## src/rtl/ex_muldiv.sv

```systemverilog
`default_nettype none
// ============================================================================
//  Module   : ex_muldiv
//  Purpose  : Iterative RV32M multiply/divide unit beside the EX-stage ALU.
//             Radix-2 shift-add multiply and restoring divide work on operand
//             magnitudes, one result bit per cycle. The sign fix-up is applied
//             on the edge that enters DONE. Divide-by-zero and signed overflow
//             skip the iteration and finish on the accepting edge.
//  Ports    : clk, rst (async, active high), flush (sync kill)
//             in_valid/in_ready, op[2:0] (funct3), r1, r2, rd, rd_enable
//             out_valid/out_ready, result, rd_addr_o, rd_enable_o, busy
//  Config   : MULDIV_FAST_MUL_EN - multiplies use a single-cycle combinational
//             product (latency 1); divides remain iterative.
//  Revision : 1.0 - initial release
// ============================================================================
module ex_muldiv #(
  parameter int XLEN  = 32,
  parameter int CNT_W = 6
) (
  input  logic            clk,
  input  logic            rst,
  input  logic            flush,
  input  logic            in_valid,
  output logic            in_ready,
  input  logic [2:0]      op,
  input  logic [XLEN-1:0] r1,
  input  logic [XLEN-1:0] r2,
  input  logic [4:0]      rd,
  input  logic            rd_enable,
  output logic            out_valid,
  input  logic            out_ready,
  output logic [XLEN-1:0] result,
  output logic [4:0]      rd_addr_o,
  output logic            rd_enable_o,
  output logic            busy
);

  localparam logic [1:0] ST_IDLE = 2'd0;
  localparam logic [1:0] ST_CALC = 2'd1;
  localparam logic [1:0] ST_DONE = 2'd2;

  logic [1:0]        state;
  logic [2:0]        op_q;
  logic              neg_q;    // negate product / quotient
  logic              neg_r;    // negate remainder (dividend sign)
  logic [XLEN-1:0]   mag_b;    // multiplicand or divisor magnitude
  logic [2*XLEN-1:0] acc;      // mul: {partial sum, multiplier}; div: low half = dividend/quotient
  logic [XLEN-1:0]   rem;      // partial remainder; always < divisor so XLEN bits hold it
  logic [CNT_W-1:0]  count;

  // Operand sign decode: op[2] selects divide, op[0] marks unsigned divide.
  logic w_sgn1, w_sgn2, w_s1, w_s2;
  logic [XLEN-1:0] w_mag1, w_mag2;
  assign w_sgn1 = op[2] ? !op[0] : (op != 3'd3);
  assign w_sgn2 = op[2] ? !op[0] : !op[1];
  assign w_s1   = w_sgn1 && r1[XLEN-1];
  assign w_s2   = w_sgn2 && r2[XLEN-1];
  assign w_mag1 = w_s1 ? (~r1 + 1'b1) : r1;
  assign w_mag2 = w_s2 ? (~r2 + 1'b1) : r2;

  logic w_accept, w_div0, w_ovf;
  logic [XLEN-1:0] w_special;
  assign w_accept = in_valid && in_ready && !flush;
  assign w_div0   = op[2] && (r2 == '0);
  assign w_ovf    = op[2] && !op[0] && (r1 == {1'b1, {(XLEN-1){1'b0}}}) && (r2 == '1);
  // op[1] distinguishes REM* from DIV*.
  assign w_special = w_div0 ? (op[1] ? r1 : '1) : (op[1] ? '0 : r1);

  // Shift-add step: add multiplicand when the multiplier LSB is set, shift right.
  logic [XLEN:0]     w_sum;
  logic [2*XLEN-1:0] w_acc_mul;
  assign w_sum     = {1'b0, acc[2*XLEN-1:XLEN]} + (acc[0] ? {1'b0, mag_b} : '0);
  assign w_acc_mul = {w_sum, acc[XLEN-1:1]};

  // Restoring step on an XLEN+1-bit partial remainder; a clear borrow bit
  // means the shifted remainder was >= divisor.
  logic [XLEN:0]   w_shift, w_diff;
  logic            w_ge;
  logic [XLEN-1:0] w_rem_next, w_quo_next;
  assign w_shift    = {rem, acc[XLEN-1]};
  assign w_diff     = w_shift - {1'b0, mag_b};
  assign w_ge       = !w_diff[XLEN];
  assign w_rem_next = w_ge ? w_diff[XLEN-1:0] : w_shift[XLEN-1:0];
  assign w_quo_next = {acc[XLEN-2:0], w_ge};

  // Final value with sign fix-up, used on the last CALC edge.
  logic [2*XLEN-1:0] w_prod;
  logic [XLEN-1:0]   w_quo_fix, w_rem_fix, w_final;
  assign w_prod    = neg_q ? (~w_acc_mul + 1'b1) : w_acc_mul;
  assign w_quo_fix = neg_q ? (~w_quo_next + 1'b1) : w_quo_next;
  assign w_rem_fix = neg_r ? (~w_rem_next + 1'b1) : w_rem_next;
  assign w_final   = op_q[2] ? (op_q[1] ? w_rem_fix : w_quo_fix)
                             : ((op_q[1:0] == 2'd0) ? w_prod[XLEN-1:0] : w_prod[2*XLEN-1:XLEN]);

`ifdef MULDIV_FAST_MUL_EN
  logic [2*XLEN-1:0] w_fast_mag, w_fast_sgn;
  logic [XLEN-1:0]   w_fast_res;
  assign w_fast_mag = (2*XLEN)'(w_mag1) * (2*XLEN)'(w_mag2);
  assign w_fast_sgn = (w_s1 ^ w_s2) ? (~w_fast_mag + 1'b1) : w_fast_mag;
  assign w_fast_res = (op[1:0] == 2'd0) ? w_fast_sgn[XLEN-1:0] : w_fast_sgn[2*XLEN-1:XLEN];
`endif

  assign in_ready  = (state == ST_IDLE) && !rst;
  assign out_valid = (state == ST_DONE);
  assign busy      = (state != ST_IDLE);

  always_ff @(posedge clk or posedge rst) begin
    if (rst) begin
      state       <= ST_IDLE;
      op_q        <= '0;
      neg_q       <= 1'b0;
      neg_r       <= 1'b0;
      mag_b       <= '0;
      acc         <= '0;
      rem         <= '0;
      count       <= '0;
      result      <= '0;
      rd_addr_o   <= '0;
      rd_enable_o <= 1'b0;
    end else if (flush) begin
      state <= ST_IDLE;
    end else begin
      case (state)
        ST_IDLE: begin
          if (w_accept) begin
            op_q        <= op;
            neg_q       <= w_s1 ^ w_s2;
            neg_r       <= w_s1;
            mag_b       <= w_mag2;
            acc         <= {{XLEN{1'b0}}, w_mag1};
            rem         <= '0;
            count       <= CNT_W'(XLEN);
            rd_addr_o   <= rd;
            rd_enable_o <= rd_enable && (rd != 5'd0);
            if (w_div0 || w_ovf) begin
              result <= w_special;
              state  <= ST_DONE;
            end
`ifdef MULDIV_FAST_MUL_EN
            else if (!op[2]) begin
              result <= w_fast_res;
              state  <= ST_DONE;
            end
`endif
            else begin
              state <= ST_CALC;
            end
          end
        end
        ST_CALC: begin
          count <= count - 1'b1;
          if (op_q[2]) begin
            rem             <= w_rem_next;
            acc[XLEN-1:0]   <= w_quo_next;
          end else begin
            acc <= w_acc_mul;
          end
          if (count == CNT_W'(1)) begin
            result <= w_final;
            state  <= ST_DONE;
          end
        end
        ST_DONE: begin
          if (out_ready) state <= ST_IDLE;
        end
        default: state <= ST_IDLE;
      endcase
    end
  end

endmodule
`default_nettype wire

```

## config.mk

```make
export PLATFORM = asap7
export DESIGN_NAME = ex_muldiv
export DESIGN_NICKNAME = d
export VERILOG_FILES = /design/src/rtl/ex_muldiv.sv
export SDC_FILE = /design/constraint.sdc
export NUM_CORES = 1
export LEC_CHECK = 0
export ABC_CLOCK_PERIOD_IN_PS = 850
export BUFFER_PORTS_ARGS = -buffer_cell BUFx4_ASAP7_75t_R
export CAP_MARGIN = 20
export CORE_AREA = 1 1 24.4 24.6
export CORNER = BC
export DETAILED_ROUTE_END_ITERATION = 10
export DIE_AREA = 0 0 25.4 25.6
export PLACE_DENSITY = 0.82
export SYNTH_ARGS = -nofsm -noshare
export SYNTH_HDL_FRONTEND = slang
export SYNTH_SLANG_ARGS = --single-unit
export TNS_END_PERCENT = 5
```

## constraint.sdc

```tcl
# times in ps, capacitances in fF
create_clock -name clk -period 850 [get_ports clk]
set_input_delay 127.5 -clock clk [delete_from_list [all_inputs] [get_ports clk]]
set_output_delay 127.5 -clock clk [all_outputs]
set_load 1 [all_outputs]
```

Word-level counts from Yosys, hierarchy flattened

Index checks and enable logic that the tools add are counted.

Register bits after elaboration: 179
Input port bits: 78
Logic and storage cells: 103

Add/subtract/negate cells: 8
Equal/unequal tests: 14
Multiplexer cells: 34
Bitwise gates (word level): 7
Reductions and logical operators: 28

Operators by type and width:

| operator                                              | number |
|---|---|
| two-way mux 32 bit                                    | 19 |
| adder 32 x 1 -> 32 bit, second input constant         | 4 |
| two-way mux 64 bit                                    | 2 |
| inverter 32 bit                                       | 4 |
| case mux 32 bit (2 select lines)                      | 2 |
| case mux 64 bit (2 select lines)                      | 1 |
| adder 64 x 1 -> 64 bit, second input constant         | 1 |
| == test 32 bit, second input constant                 | 2 |
| inverter 64 bit                                       | 1 |
| adder 32 x 32 -> 33 bit                               | 1 |
| subtractor 33 x 32 -> 33 bit                          | 1 |
| logical NOT 32 bit                                    | 1 |
| case mux 6 bit (2 select lines)                       | 1 |
| logical AND 1 bit                                     | 10 |
| two-way mux 2 bit                                     | 5 |
| AND reduction 3 bit                                   | 3 |
| inequality test 2 bit, second input constant          | 4 |
| AND reduction 4 bit                                   | 2 |
| == test 6 x 1 -> 1 bit, second input constant         | 1 |
| two-way mux 6 bit                                     | 1 |
| inequality test 3 x 2 -> 1 bit, second input constant | 2 |
| inequality test 3 bit, second input constant          | 2 |
| case mux 2 bit (3 select lines)                       | 1 |
| subtractor 6 x 1 -> 6 bit, second input constant      | 1 |
| other kinds (12)                                      | 19 |

Depth between registers and ports, before layout

Gate-level depths: netlist of the first run.

Word-level depth: 9
Depth in mapped cells: 23
Gate-level depth less buffers: 17

Worst setup path after synthesis of the first run

OpenSTA, ideal clock, no wires.

Path kind: reg2reg
From: reg acc[0]
To: reg result[31]
Library setup time: 15.4 ps
Data arrival time: 615.6 ps
Data required time: 834.6 ps
Setup slack: 219.0 ps
Cell stages (with the launch flop): 24
Period minus slack after synthesis: 631.0 ps
Cell sequence: DFFASRHQNx1 BUFx2 BUFx2 BUFx2 BUFx2 BUFx2 BUFx2 BUFx2 NOR2x1 FAx1 OA21x2 OR3x1 AO33x2 NAND2x1 XNOR2x2 AND4x1 AND5x1 AND4x1 AND5x1 AND5x1 AND5x1 AOI211x1 OA211x2 AOI22x1

Word-level cells in the longest chain between the ends: 9
Elaborated cells between the ends (all ways): 13
Those cells by class: add/sub: 3; mux: 8; bitwise: 2

RTL lines:

| item                                 | RTL line | source |
|---|---|---|
| start, declared                      | 47       | `logic [2*XLEN-1:0] acc;` |
| start signal, assigned               | 130      | `acc <= {{XLEN{1'b0}}, w_mag1};` |
| start signal, assigned by index      | 154      | `acc[XLEN-1:0] <= w_quo_next;` |
| start signal, assigned               | 156      | `acc <= w_acc_mul;` |
| two-way mux 32 bit                   | 72       | `assign w_sum = {1'b0, acc[2*XLEN-1:XLEN]} + (acc[0] ? {1'b0, mag_b} : '0);` |
| adder 32 x 32 -> 33 bit              | 72       |  |
| inverter 64 bit                      | 89       | `assign w_prod = neg_q ? (~w_acc_mul + 1'b1) : w_acc_mul;` |
| adder 64 x 1 -> 64 bit               | 89       |  |
| two-way mux 64 bit                   | 89       |  |
| two-way mux 32 bit                   | 93       | `: ((op_q[1:0] == 2'd0) ? w_prod[XLEN-1:0] : w_prod[2*XLEN-1:XLEN]);` |
| two-way mux 32 bit (*)               | 92       | `assign w_final = op_q[2] ? (op_q[1] ? w_rem_fix : w_quo_fix)` |
| two-way mux 32 bit (*)               | 158      | `if (count == CNT_W'(1)) begin` |
| case mux 32 bit (2 select lines) (*) | 123      | `case (state)` |
| end signal, assigned                 | 136      | `result <= w_special;` |
| end signal, assigned                 | 159      | `result <= w_final;` |
| end, declared                        | 32       | `output logic [XLEN-1:0] result,` |

Mark *: on every way between the ends. The rest lies on a longest branch, timed or not. The select of a mux whose other input is x is not followed.
A chain may end at the register's enable or synchronous reset.

Final worst setup path of the first run

From: reg acc[31]
To: reg result[10]

Word-level cells in the longest chain between the ends: 9
Elaborated cells between the ends (all ways): 17
Those cells by class: add/sub: 4; mux: 9; bitwise: 3; reduce/logical: 1

RTL lines:

| item                                                    | RTL line | source |
|---|---|---|
| subtractor 33 x 32 -> 33 bit                            | 81       | `assign w_diff = w_shift - {1'b0, mag_b};` |
| two-way mux 32 bit or logical NOT 1 bit (tied branches) | 83, 82   |  |
| inverter 32 bit (on tied branches)                      | 91, 90   |  |
| adder 32 x 1 -> 32 bit (on tied branches)               | 91, 90   |  |
| two-way mux 32 bit (on tied branches)                   | 91, 90   |  |
| two-way mux 32 bit                                      | 92       |  |
| two-way mux 32 bit (*)                                  | 92       |  |
| two-way mux 32 bit (*)                                  | 158      |  |
| case mux 32 bit (2 select lines) (*)                    | 123      |  |

Marks and branches as above.

==> run metrics, run 1 <==
endpoints failing setup=0; final weighted congestion in routability-driven placement=~0.66; post-DR wirelength/cell=~3 um; crit path DAT=between 700 and 800 ps; clk slew on worst S/H paths=12 ps; Worst setup EP type=register; PD cells=6380 nW/um^2; hold crit path type=reg -> reg; startpoint types=register; first-pass GRT wire length=13,100 um; clock sinks=179; die width=25.4 um; Total GRT Usage=16.1%; CTS tree=built; synthesized flop and latch total=179; DP HPWL=just under 7000 um; clock buffer depth=2; Placed Area=~340 um^2; Seq/Total Area, Yosys=20.8%; Core ar.=548 um^2; CP Max Fanout=37; PortBufs=118; vias per std cell=9.21; Peak VDD IR=~2200 uV; n_diodes=0; Finished Cell Area=345 um^2; chip height=25.6 um; via count=27,080; period utilisation layout=78.4%; Resize count post-CTS=0; max-slew violations=0; TritonCTS buffer count=17; Worst-Skew Late Latency=69 ps; max_slew headroom=11.8%; Post-CTS Setup Bufs=0; final std cells w/o fill=2,940; leading register cell type out of synthesis=DFFASRHQNx1; WL final=8870 um; status=completed; Synth-to-Final Area Change=6.00%; Async SR Flop Fraction=100%; Root Driver=BUFx8; Routed Antenna Nets=0; Lkg Pwr=226 nW; vias in the first global route=23,418; largest net degree at the start of global routing=97; RSZ-0062 raised after global routing=no; drc violations=0; critical path class=reg -> reg; Slew @ Worst Pin=about 280 ps; Rows=a little under 90; final-report hold violation count=0; IO Count=between 100 and 150; Syn Std Cell Area=326 um^2; starting density of the core=roughly three fifths; Total Nets Final=2,833; Detailed Routing Iterations Pass 1=5; DIE AREA=between 600 and 700 um^2; post-synth cell types=46; DP Cell Count=roughly 2,900; layout cell share with drive strength beyond 1=between 30% and 40%; Mapped Cells=approximately 2,600; Final Critical Period=666 ps; DRT iter0 DRCs=884; cts hold-fix bufs=0; Syn. warnings=1; syn_area_per_cell=0.124 um^2; clk_skew=11.3 ps; max_cap viols=0; Fin Hold WS=42.0 ps; Max Clk Rate=1500 MHz; GR Overflow Total=0; setup TNS=0 ps; Crit path required time=899 ps; htree depth=4
-- cell usage in the layout (no fill, tap or decap), types with 118 or more instances in the layout --
cell type,instances
AND2x2,154
AND3x1,131
AO21x1,166
BUFx4,118
DFFASRHQNx1,179
INVx1,178
NAND2x1,185
OA21x2,179
OR3x1,128
TIEHIx1,179
XNOR2x2,213
-- logic make-up (layout without fill, tap and decap cells) --
group	count (synthesis)	count (layout)	synth area share, %
simple gates	956	956	27.2
compound gates	763	763	28.3
buf+inv	385	343	7.15
xor+xnor	283	283	13.9
flops	179	179	20.8
fa+ha+maj	63	63	2.58
other cells	1	179	0.0134
-- stage by stage --
stage	util (%)	worst slack (ps)	power [W]
floorplan	-	219	0.00162
global placement	61.4	203	0.00180
detailed placement	61.4	199	0.00182
CTS	63.0	196	0.00218
global route	63.0	175	0.00226
finish	63.0	184	0.00220
-- synth_stat cells (48+ instances only) --
library cell,count,area share [%]
NAND2x1,185,5.0
AND2x2,154,4.1
XOR2x2,70,3.4
DFFASRHQNx1,179,21
OR4x1,48,1.5
OA21x2,179,5.6
NOR2x1,87,2.3
XNOR2x2,213,10
BUFx2,198,4.4
AND4x1,55,1.7
OA211x2,78,2.8
MAJx2,61,2.5
AO21x1,166,4.5
AND3x1,131,3.5
OR2x2,86,2.3
INVx1,179,2.4
OR3x1,128,3.4
-- per-layer routing --
layer | routed length [um] | vias up | track usage (%) | part of all wire, %
M2 | 2730 | 14806 | 35.3 | 31
M7 | 0 | - | 0 | 0
M4 | 1450 | 242 | 6.08 | 16
M3 | 4420 | 2508 | 33.4 | 50
M5 | 258 | 10 | 3.56 | 2.9
M1 | - | 9514 | - | -
M6 | 7 | 0 | 0 | 0.079
-- layout make-up --
cell class | count | area (um^2)
tie cells | 179 | 7.83
clock buffers | 19 | 5.72
fillers | 2787 | 203
repair buffers | 132 | 13.7
inverters | 179 | 7.86
flip-flops and latches | 179 | 67.9
well taps | 174 | 5.07
clock inverters | 13 | 2.62
multi-input cells | 2065 | 234
-- worst paths after layout --
check	cells after the start	end	slack, ps	startpoint
worst max-delay path	17	result[10]$_DFFE_PP0P_	184	acc[31]$_DFFE_PP0P_
min in group asynchronous	2	acc[2]$_DFFE_PP0P_	74	rst
worst min register to register	1	acc[33]$_DFFE_PP0P_	42	acc[33]$_DFFE_PP0P_
worst max register to register	17	result[10]$_DFFE_PP0P_	184	acc[31]$_DFFE_PP0P_
worst min-delay path	1	acc[33]$_DFFE_PP0P_	42	acc[33]$_DFFE_PP0P_
max in group asynchronous	4	mag_b[31]$_DFFE_PP0P_	593	rst
-- sequential cells by signal, summed over array words and instances, names as in the netlist --
name,flops
neg_q,1
neg_r,1
acc,64
mag_b,32
state,2
result,32
op_q,3
rem,32
rd_enable_o,1
rd_addr_o,5
count,6
-- worst max-delay path, cell delays in order (launching register included) --
cell	delay, ps
DFFASRHQNx1	61
INVx1	32
NOR2x1	16
FAx1	25
MAJx2	27
OA21x2	20
AO21x1	20
AO222x2	41
AOI211x1	66
XNOR2x2	79
AO21x1	99
BUFx3	42
AND2x2	18
XNOR2x2	24
AO21x1	17
AOI21x1	11
OR3x1	16
OA21x2	16
-- where the power goes --
part	total, W	internal, W	switching, W	leakage, nW
clock network	0.000365	0.000207	0.000158	6.84
registers	0.000494	0.000347	0.000147	20.0
logic	0.00134	0.000704	0.000640	199
Power figures use the tool's default switching activity.
==> run 2: changes to the inputs <==
--- a/config.mk
+++ b/config.mk
@@ -5,7 +5,7 @@
 export SDC_FILE = /design/constraint.sdc
 export NUM_CORES = 1
 export LEC_CHECK = 0
-export ABC_CLOCK_PERIOD_IN_PS = 850
+export ABC_CLOCK_PERIOD_IN_PS = 640
 export BUFFER_PORTS_ARGS = -buffer_cell BUFx4_ASAP7_75t_R
 export CAP_MARGIN = 20
 export CORE_AREA = 1 1 24.4 24.6
==> constraint.sdc (replaced) <==
# times in ps, capacitances in fF
create_clock -name clk -period 640 [get_ports clk]
set_input_delay 96 -clock clk [delete_from_list [all_inputs] [get_ports clk]]
set_output_delay 96 -clock clk [all_outputs]
set_load 1 [all_outputs]
==> run 2 against run 1 <==
Compared with the run above: the flow now finishes with violations (slew limit); global-route usage about the same; largest cell class unchanged; setup slack worse by 130 ps; first-iteration DRC count down 1.0%; combinational power up 37%; die area unchanged; maximum frequency up 14%; critical endpoint is now result[31]$_DFFE_PP0P_.
==> run metrics, run 2 (synthesis gave the netlist of run 1 again) <==
DP HPWL=6830 um; Tot Pwr=0.00296 W; Critical Path Slowest Stage Cell=DFFASRHQNx1; htree depth=4; most frequent cells in the layout=XNOR2x2 (213), NAND2x1 (185), OA21x2 (179), DFFASRHQNx1 (179), TIEHIx1 (179); TritonCTS buffer count=17; final weighted congestion in routability-driven placement=between 0.6 and 0.7; WL final=between 8000 and 9000 um; largest net degree at the start of global routing=113; max-slew violations=33; PortBufs=around 120; CP Max Fanout=approximately 110; Core ar.=548 um^2; GR Overflow Total=0; chip height=25.6 um; max_cap viols=0; Worst setup EP type=register; Max Clk Rate=1710 MHz; failing checks=slew limit; die width=between 20 and 30 um; Peak VDD IR=3060 uV; starting density of the core=about three fifths; worst stage delay on the critical path=between 50 and 60 ps; crit path DAT=roughly 630 ps; vias in the first global route=around 23,000; Total GRT Usage=16.1%; Slew @ Worst Pin=351 ps; PD cells=8520 nW/um^2; drc violations=0; Rows=between 80 and 90; vias per std cell=9.22; most flop-heavy register=acc; layout cell share with drive strength beyond 1=39.7%; most common cell after layout, fill and taps aside=XNOR2x2; CTS tree=built; max FFs per register=between 60 and 70; Resize count post-CTS=0; final std cells w/o fill=2,963; DP Worst Slack=around 22 ps; status=finished, violations left; crit-path cells=BUFx6f > INVx1 > BUFx3 > OA21x2 > OR3x1 > AO21x1 > OA222x2 > XNOR2x2 > AND5x1 > AND4x1 > AND5x1 > AND5x1 > AND5x1 > AOI211x1 > OA211x2 > AOI22x1; first-pass GRT wire length=13,100 um; DP Cell Count=roughly 2,900; clock buffer depth=2; most frequent CP cell=AND5x1; Worst-Skew Late Latency=67 ps; Crit path required time=687 ps; IO Count=between 100 and 150; Core Util, Final=63.4%; critical path class=reg -> reg; DRT iter0 DRCs=875; Total Nets Final=2,856; via count=27,320; DIE AREA=~650 um^2; final worst slack=54.1 ps; RSZ-0062 raised after global routing=no; Detailed Routing Iterations Pass 1=6; startpoint types=register; period utilisation layout=91.5%; Root Driver=BUFx8; Routed Antenna Nets=0; post-DR wirelength/cell=3.00 um; Post-CTS Setup Bufs=0; setup TNS=0 ps; Lkg Pwr=228 nW; Final Critical Period=586 ps; clk slew on worst S/H paths=14 ps; max_slew headroom=-9.57%; hold crit path type=reg -> reg; clock sinks=179; Synth-to-Final Area Change=6.78%; endpoints failing setup=0; final-report hold violation count=0; cts hold-fix bufs=0; clk_skew=8.23 ps; n_diodes=0
## run 2: final timing paths
kind / start / endpoint / slack, ps / cells after the start
max in group asynchronous: rst / mag_b[31]$_DFFE_PP0P_ / 453 / 3
min in group asynchronous: rst / state[0]$_DFFE_PP0P_ / 50 / 2
max reg2reg: acc[0]$_DFFE_PP0P_ / result[31]$_DFFE_PP0P_ / 54 / 16
min: acc[33]$_DFFE_PP0P_ / acc[33]$_DFFE_PP0P_ / 42 / 1
max: acc[0]$_DFFE_PP0P_ / result[31]$_DFFE_PP0P_ / 54 / 16
min reg2reg: acc[33]$_DFFE_PP0P_ / acc[33]$_DFFE_PP0P_ / 42 / 1
## run 2: metal layers
| metal | GRT usage (%) | vias up | routed length [um] |
|---|---|---|---|
| M1 | - | 9560 | - |
| M2 | 35.9 | 14718 | 2710 |
| M3 | 32.5 | 2737 | 4320 |
| M4 | 6.12 | 289 | 1520 |
| M5 | 4.08 | 16 | 316 |
| M6 | 0 | 0 | 13 |
| M7 | 0 | - | 0 |
## run 2: through the flow
step                      cell area [um^2]  hold slack [ps]
final                                  348             41.9
after floorplan                        333             37.2
after CTS                              348             41.7
after global placement                 338             41.5
after detailed placement               339             41.4
after global routing                   348             42.6
## run 2: power breakdown
group	internal [W]	switching [W]	leakage, nW	total, W
Clock	0.000264	0.000226	6.89	0.000490
Sequential	0.000461	0.000173	20.0	0.000634
Combinational	0.000954	0.000882	201	0.00184
## run 2: layout make-up
class                   instances  area (um^2)
tie cells                     179         7.83
fillers                      2790          200
multi-input cells            2065          234
repair buffers                155         15.7
clock buffers                  17         5.31
flip-flops and latches        179         67.9
clock inverters                15         3.59
well taps                     174         5.07
inverters                     179         7.86
## run 2: critical path, delay by kind of cell, from the launching register on
family,cells,cell delay [ps]
xor+xnor,1,29
compound gates,6,107
flops,1,50
buf+inv,3,87
simple gates,6,194
==> run 3: changes to the inputs <==
--- a/config.mk
+++ b/config.mk
@@ -5,13 +5,14 @@
 export SDC_FILE = /design/constraint.sdc
 export NUM_CORES = 1
 export LEC_CHECK = 0
-export ABC_CLOCK_PERIOD_IN_PS = 640
+export ABC_CLOCK_PERIOD_IN_PS = 620
 export BUFFER_PORTS_ARGS = -buffer_cell BUFx4_ASAP7_75t_R
 export CAP_MARGIN = 20
 export CORE_AREA = 1 1 24.4 24.6
 export CORNER = BC
 export DETAILED_ROUTE_END_ITERATION = 10
 export DIE_AREA = 0 0 25.4 25.6
+export GPL_ROUTABILITY_DRIVEN = 0
 export PLACE_DENSITY = 0.82
 export SYNTH_ARGS = -nofsm -noshare
 export SYNTH_HDL_FRONTEND = slang
==> constraint.sdc (replaced) <==
# times in ps, capacitances in fF
create_clock -name clk -period 620 [get_ports clk]
set_input_delay 93 -clock clk [delete_from_list [all_inputs] [get_ports clk]]
set_output_delay 93 -clock clk [all_outputs]
set_load 1 [all_outputs]
==> run 3 against run 2 <==
Compared with the run above: the flow now finishes without violations; via count is 0.30% higher; final area is 0.34% higher; global-route usage is 0.17 points higher; clock skew is 0.84 ps higher; total power is 2.9% higher; first-iteration DRC count is 11% lower; register-to-register slack better by 2 ps; largest power group unchanged.
==> run metrics, run 3 (synthesis gave the netlist of run 1 again) <==
DIE AREA=roughly 650 um^2; M3 Resource Use GR=between 30% and 40%; largest net degree at the start of global routing=just under 70; clock buffer depth=2; clk_skew=9.07 ps; Crit path required time=667 ps; drc violations=0; Max Clk Rate=1770 MHz; max FFs per register=64; critical path class=reg -> reg; most flop-heavy register=acc; worst stage delay on the critical path=71 ps; vias per std cell=9.21; Routed Antenna Nets=0; status=completed; Resize count post-CTS=0; most frequent CP cell=AND5x1; Detailed Routing Iterations Pass 1=6; via count=roughly 27,000; PortBufs=118; htree depth=4; TritonCTS buffer count=17; Worst-Skew Late Latency=68 ps; cts hold-fix bufs=0; P_sw=0.00131 W; max_slew headroom=19.1%; crit path DAT=roughly 600 ps; Core ar.=548 um^2; DP Worst Slack=14.3 ps; clock sinks=179; routing usage on M2=between 30 and 40%; Power Internal=0.00173 W; n_diodes=0; worst hold stages=1; most frequent cells in the layout=XNOR2x2 (213), NAND2x1 (185), OA21x2 (179), DFFASRHQNx1 (179), TIEHIx1 (179); Total GRT Usage=16.3%; die width=25.4 um; CP Depth=17; final std cells w/o fill=just under 3,000; Rows=87; gr busiest metal=M2; post-DR wirelength/cell=between 3 and 4 um; grt M4 use=5.89%; GR Overflow Total=0; DRT iter0 DRCs=782; max-slew violations=0; crit-path cells=OR3x1 > INVx1 > FAx1 > OA21x2 > OR3x1 > AO33x2 > AND3x1 > NOR2x1 > XNOR2x2 > AND5x1 > AND4x1 > AND5x1 > AND5x1 > AND5x1 > AOI211x1 > OA211x2 > AOI22x1; Synth-to-Final Area Change=7.14%; starting density of the core=between 50% and 60%; Critical Path Slowest Stage Cell=DFFASRHQNx1; Total Nets Final=2,868; FF-to-FF path depth=17; PD cells=between 8000 and 9000 nW/um^2; setup TNS=0 ps; Clock Power Share=16.5%; Comb pwr share=62.4%; CP Max Fanout=9; startpoint types=register; Placed Area=340 um^2; final worst slack=55.9 ps; hold crit path type=reg -> reg; DP HPWL=6950 um; Flop pwr share=approximately a fifth; WL final=8940 um; final-report hold violation count=0; period utilisation layout=91.0%; Lkg Pwr=231 nW; Peak VDD IR=approximately 3200 uV; first-pass GRT wire length=13,200 um; layout cell share with drive strength beyond 1=39.9%; Root Driver=BUFx8; RSZ-0062 raised after global routing=no; CTS tree=built; clk slew on worst S/H paths=~13 ps; delay-heaviest family, CP=simple AND/OR/NAND/NOR gates; IO Count=119; Slew @ Worst Pin=259 ps; Final Critical Period=approximately 560 ps; most common cell after layout, fill and taps aside=XNOR2x2; Worst setup EP type=register; WP buf/inv=1; max_cap viols=0; vias in the first global route=23,563; switching share of power=43.0%; Post-CTS Setup Bufs=0; chip height=25.6 um; DP Cell Count=2,942; Finished Cell Area=349 um^2; endpoints failing setup=0
[run 3: cell types whose count changed in the layout (fill, tap and decap cells not counted), sizes merged]
| cell | delta |
|---|---|
| CKINVDC | -3 |
| BUF | +14 |
| INV | +1 |
[run 3: final timing paths]
kind / startpoint / endpoint / slack, ps
min in group asynchronous: rst / acc[5]$_DFFE_PP0P_ / 43
max in group asynchronous: rst / acc[58]$_DFFE_PP0P_ / 450
worst max-delay path: mag_b[0]$_DFFE_PP0P_ / result[31]$_DFFE_PP0P_ / 56
worst min register to register: result[31]$_DFFE_PP0P_ / result[31]$_DFFE_PP0P_ / 41
worst min-delay path: result[31]$_DFFE_PP0P_ / result[31]$_DFFE_PP0P_ / 41
worst max register to register: mag_b[0]$_DFFE_PP0P_ / result[31]$_DFFE_PP0P_ / 56
[run 3: final cells by class]
cell class	instances	area, um^2
timing repair buffer	167	17.6
clock inverter	13	2.60
sequential	179	67.9
inverter	179	7.86
tap	174	5.07
clock buffer	19	5.66
multi-input combinational	2065	234
fill	2859	199
tie	179	7.83
[run 3: worst register-to-register path, stage delays in order, from the launching register on]
cell and delay, ps:
DFFASRHQNx1 71, OR3x1 38, INVx1 15, FAx1 29
OA21x2 26, OR3x1 24, AO33x2 41, AND3x1 29
NOR2x1 12, XNOR2x2 30, AND5x1 45, AND4x1 30
AND5x1 35, AND5x1 37, AND5x1 34, AOI211x1 10
OA211x2 27, AOI22x1 10
[run 3: routing by layer]
metal,wire length (um),part of all wire [%],up-vias
M1,-,-,9584
M2,2780,31,15022
M3,4390,49,2537
M4,1450,16,254
M5,317,3.5,4
M6,2,0.022,0
M7,0,0,-
[run 3: metrics by stage]
| stage | total power, W | utilization (%) | hold WS [ps] |
|---|---|---|---|
| 6_report | 0.00305 | 63.7 | 40.8 |
| 5_1_grt | 0.00312 | 63.7 | 41.0 |
| 4_1_cts | 0.00301 | 63.6 | 39.6 |
| 3_5_place_dp | 0.00251 | 62.1 | 39.4 |
| 3_3_place_gp | 0.00249 | 62.0 | 40.1 |
| 2_1_floorplan | 0.00222 | - | 37.2 |
[run 3: power by group through the flow]
stage               registers, W  clock network (W)  logic [W]
floorplan               0.000553                  0    0.00167
global placement        0.000644                  0    0.00184
detailed placement      0.000646                  0    0.00187
CTS                     0.000639           0.000501    0.00187
global route            0.000650           0.000516    0.00195
finish                  0.000644           0.000501    0.00190
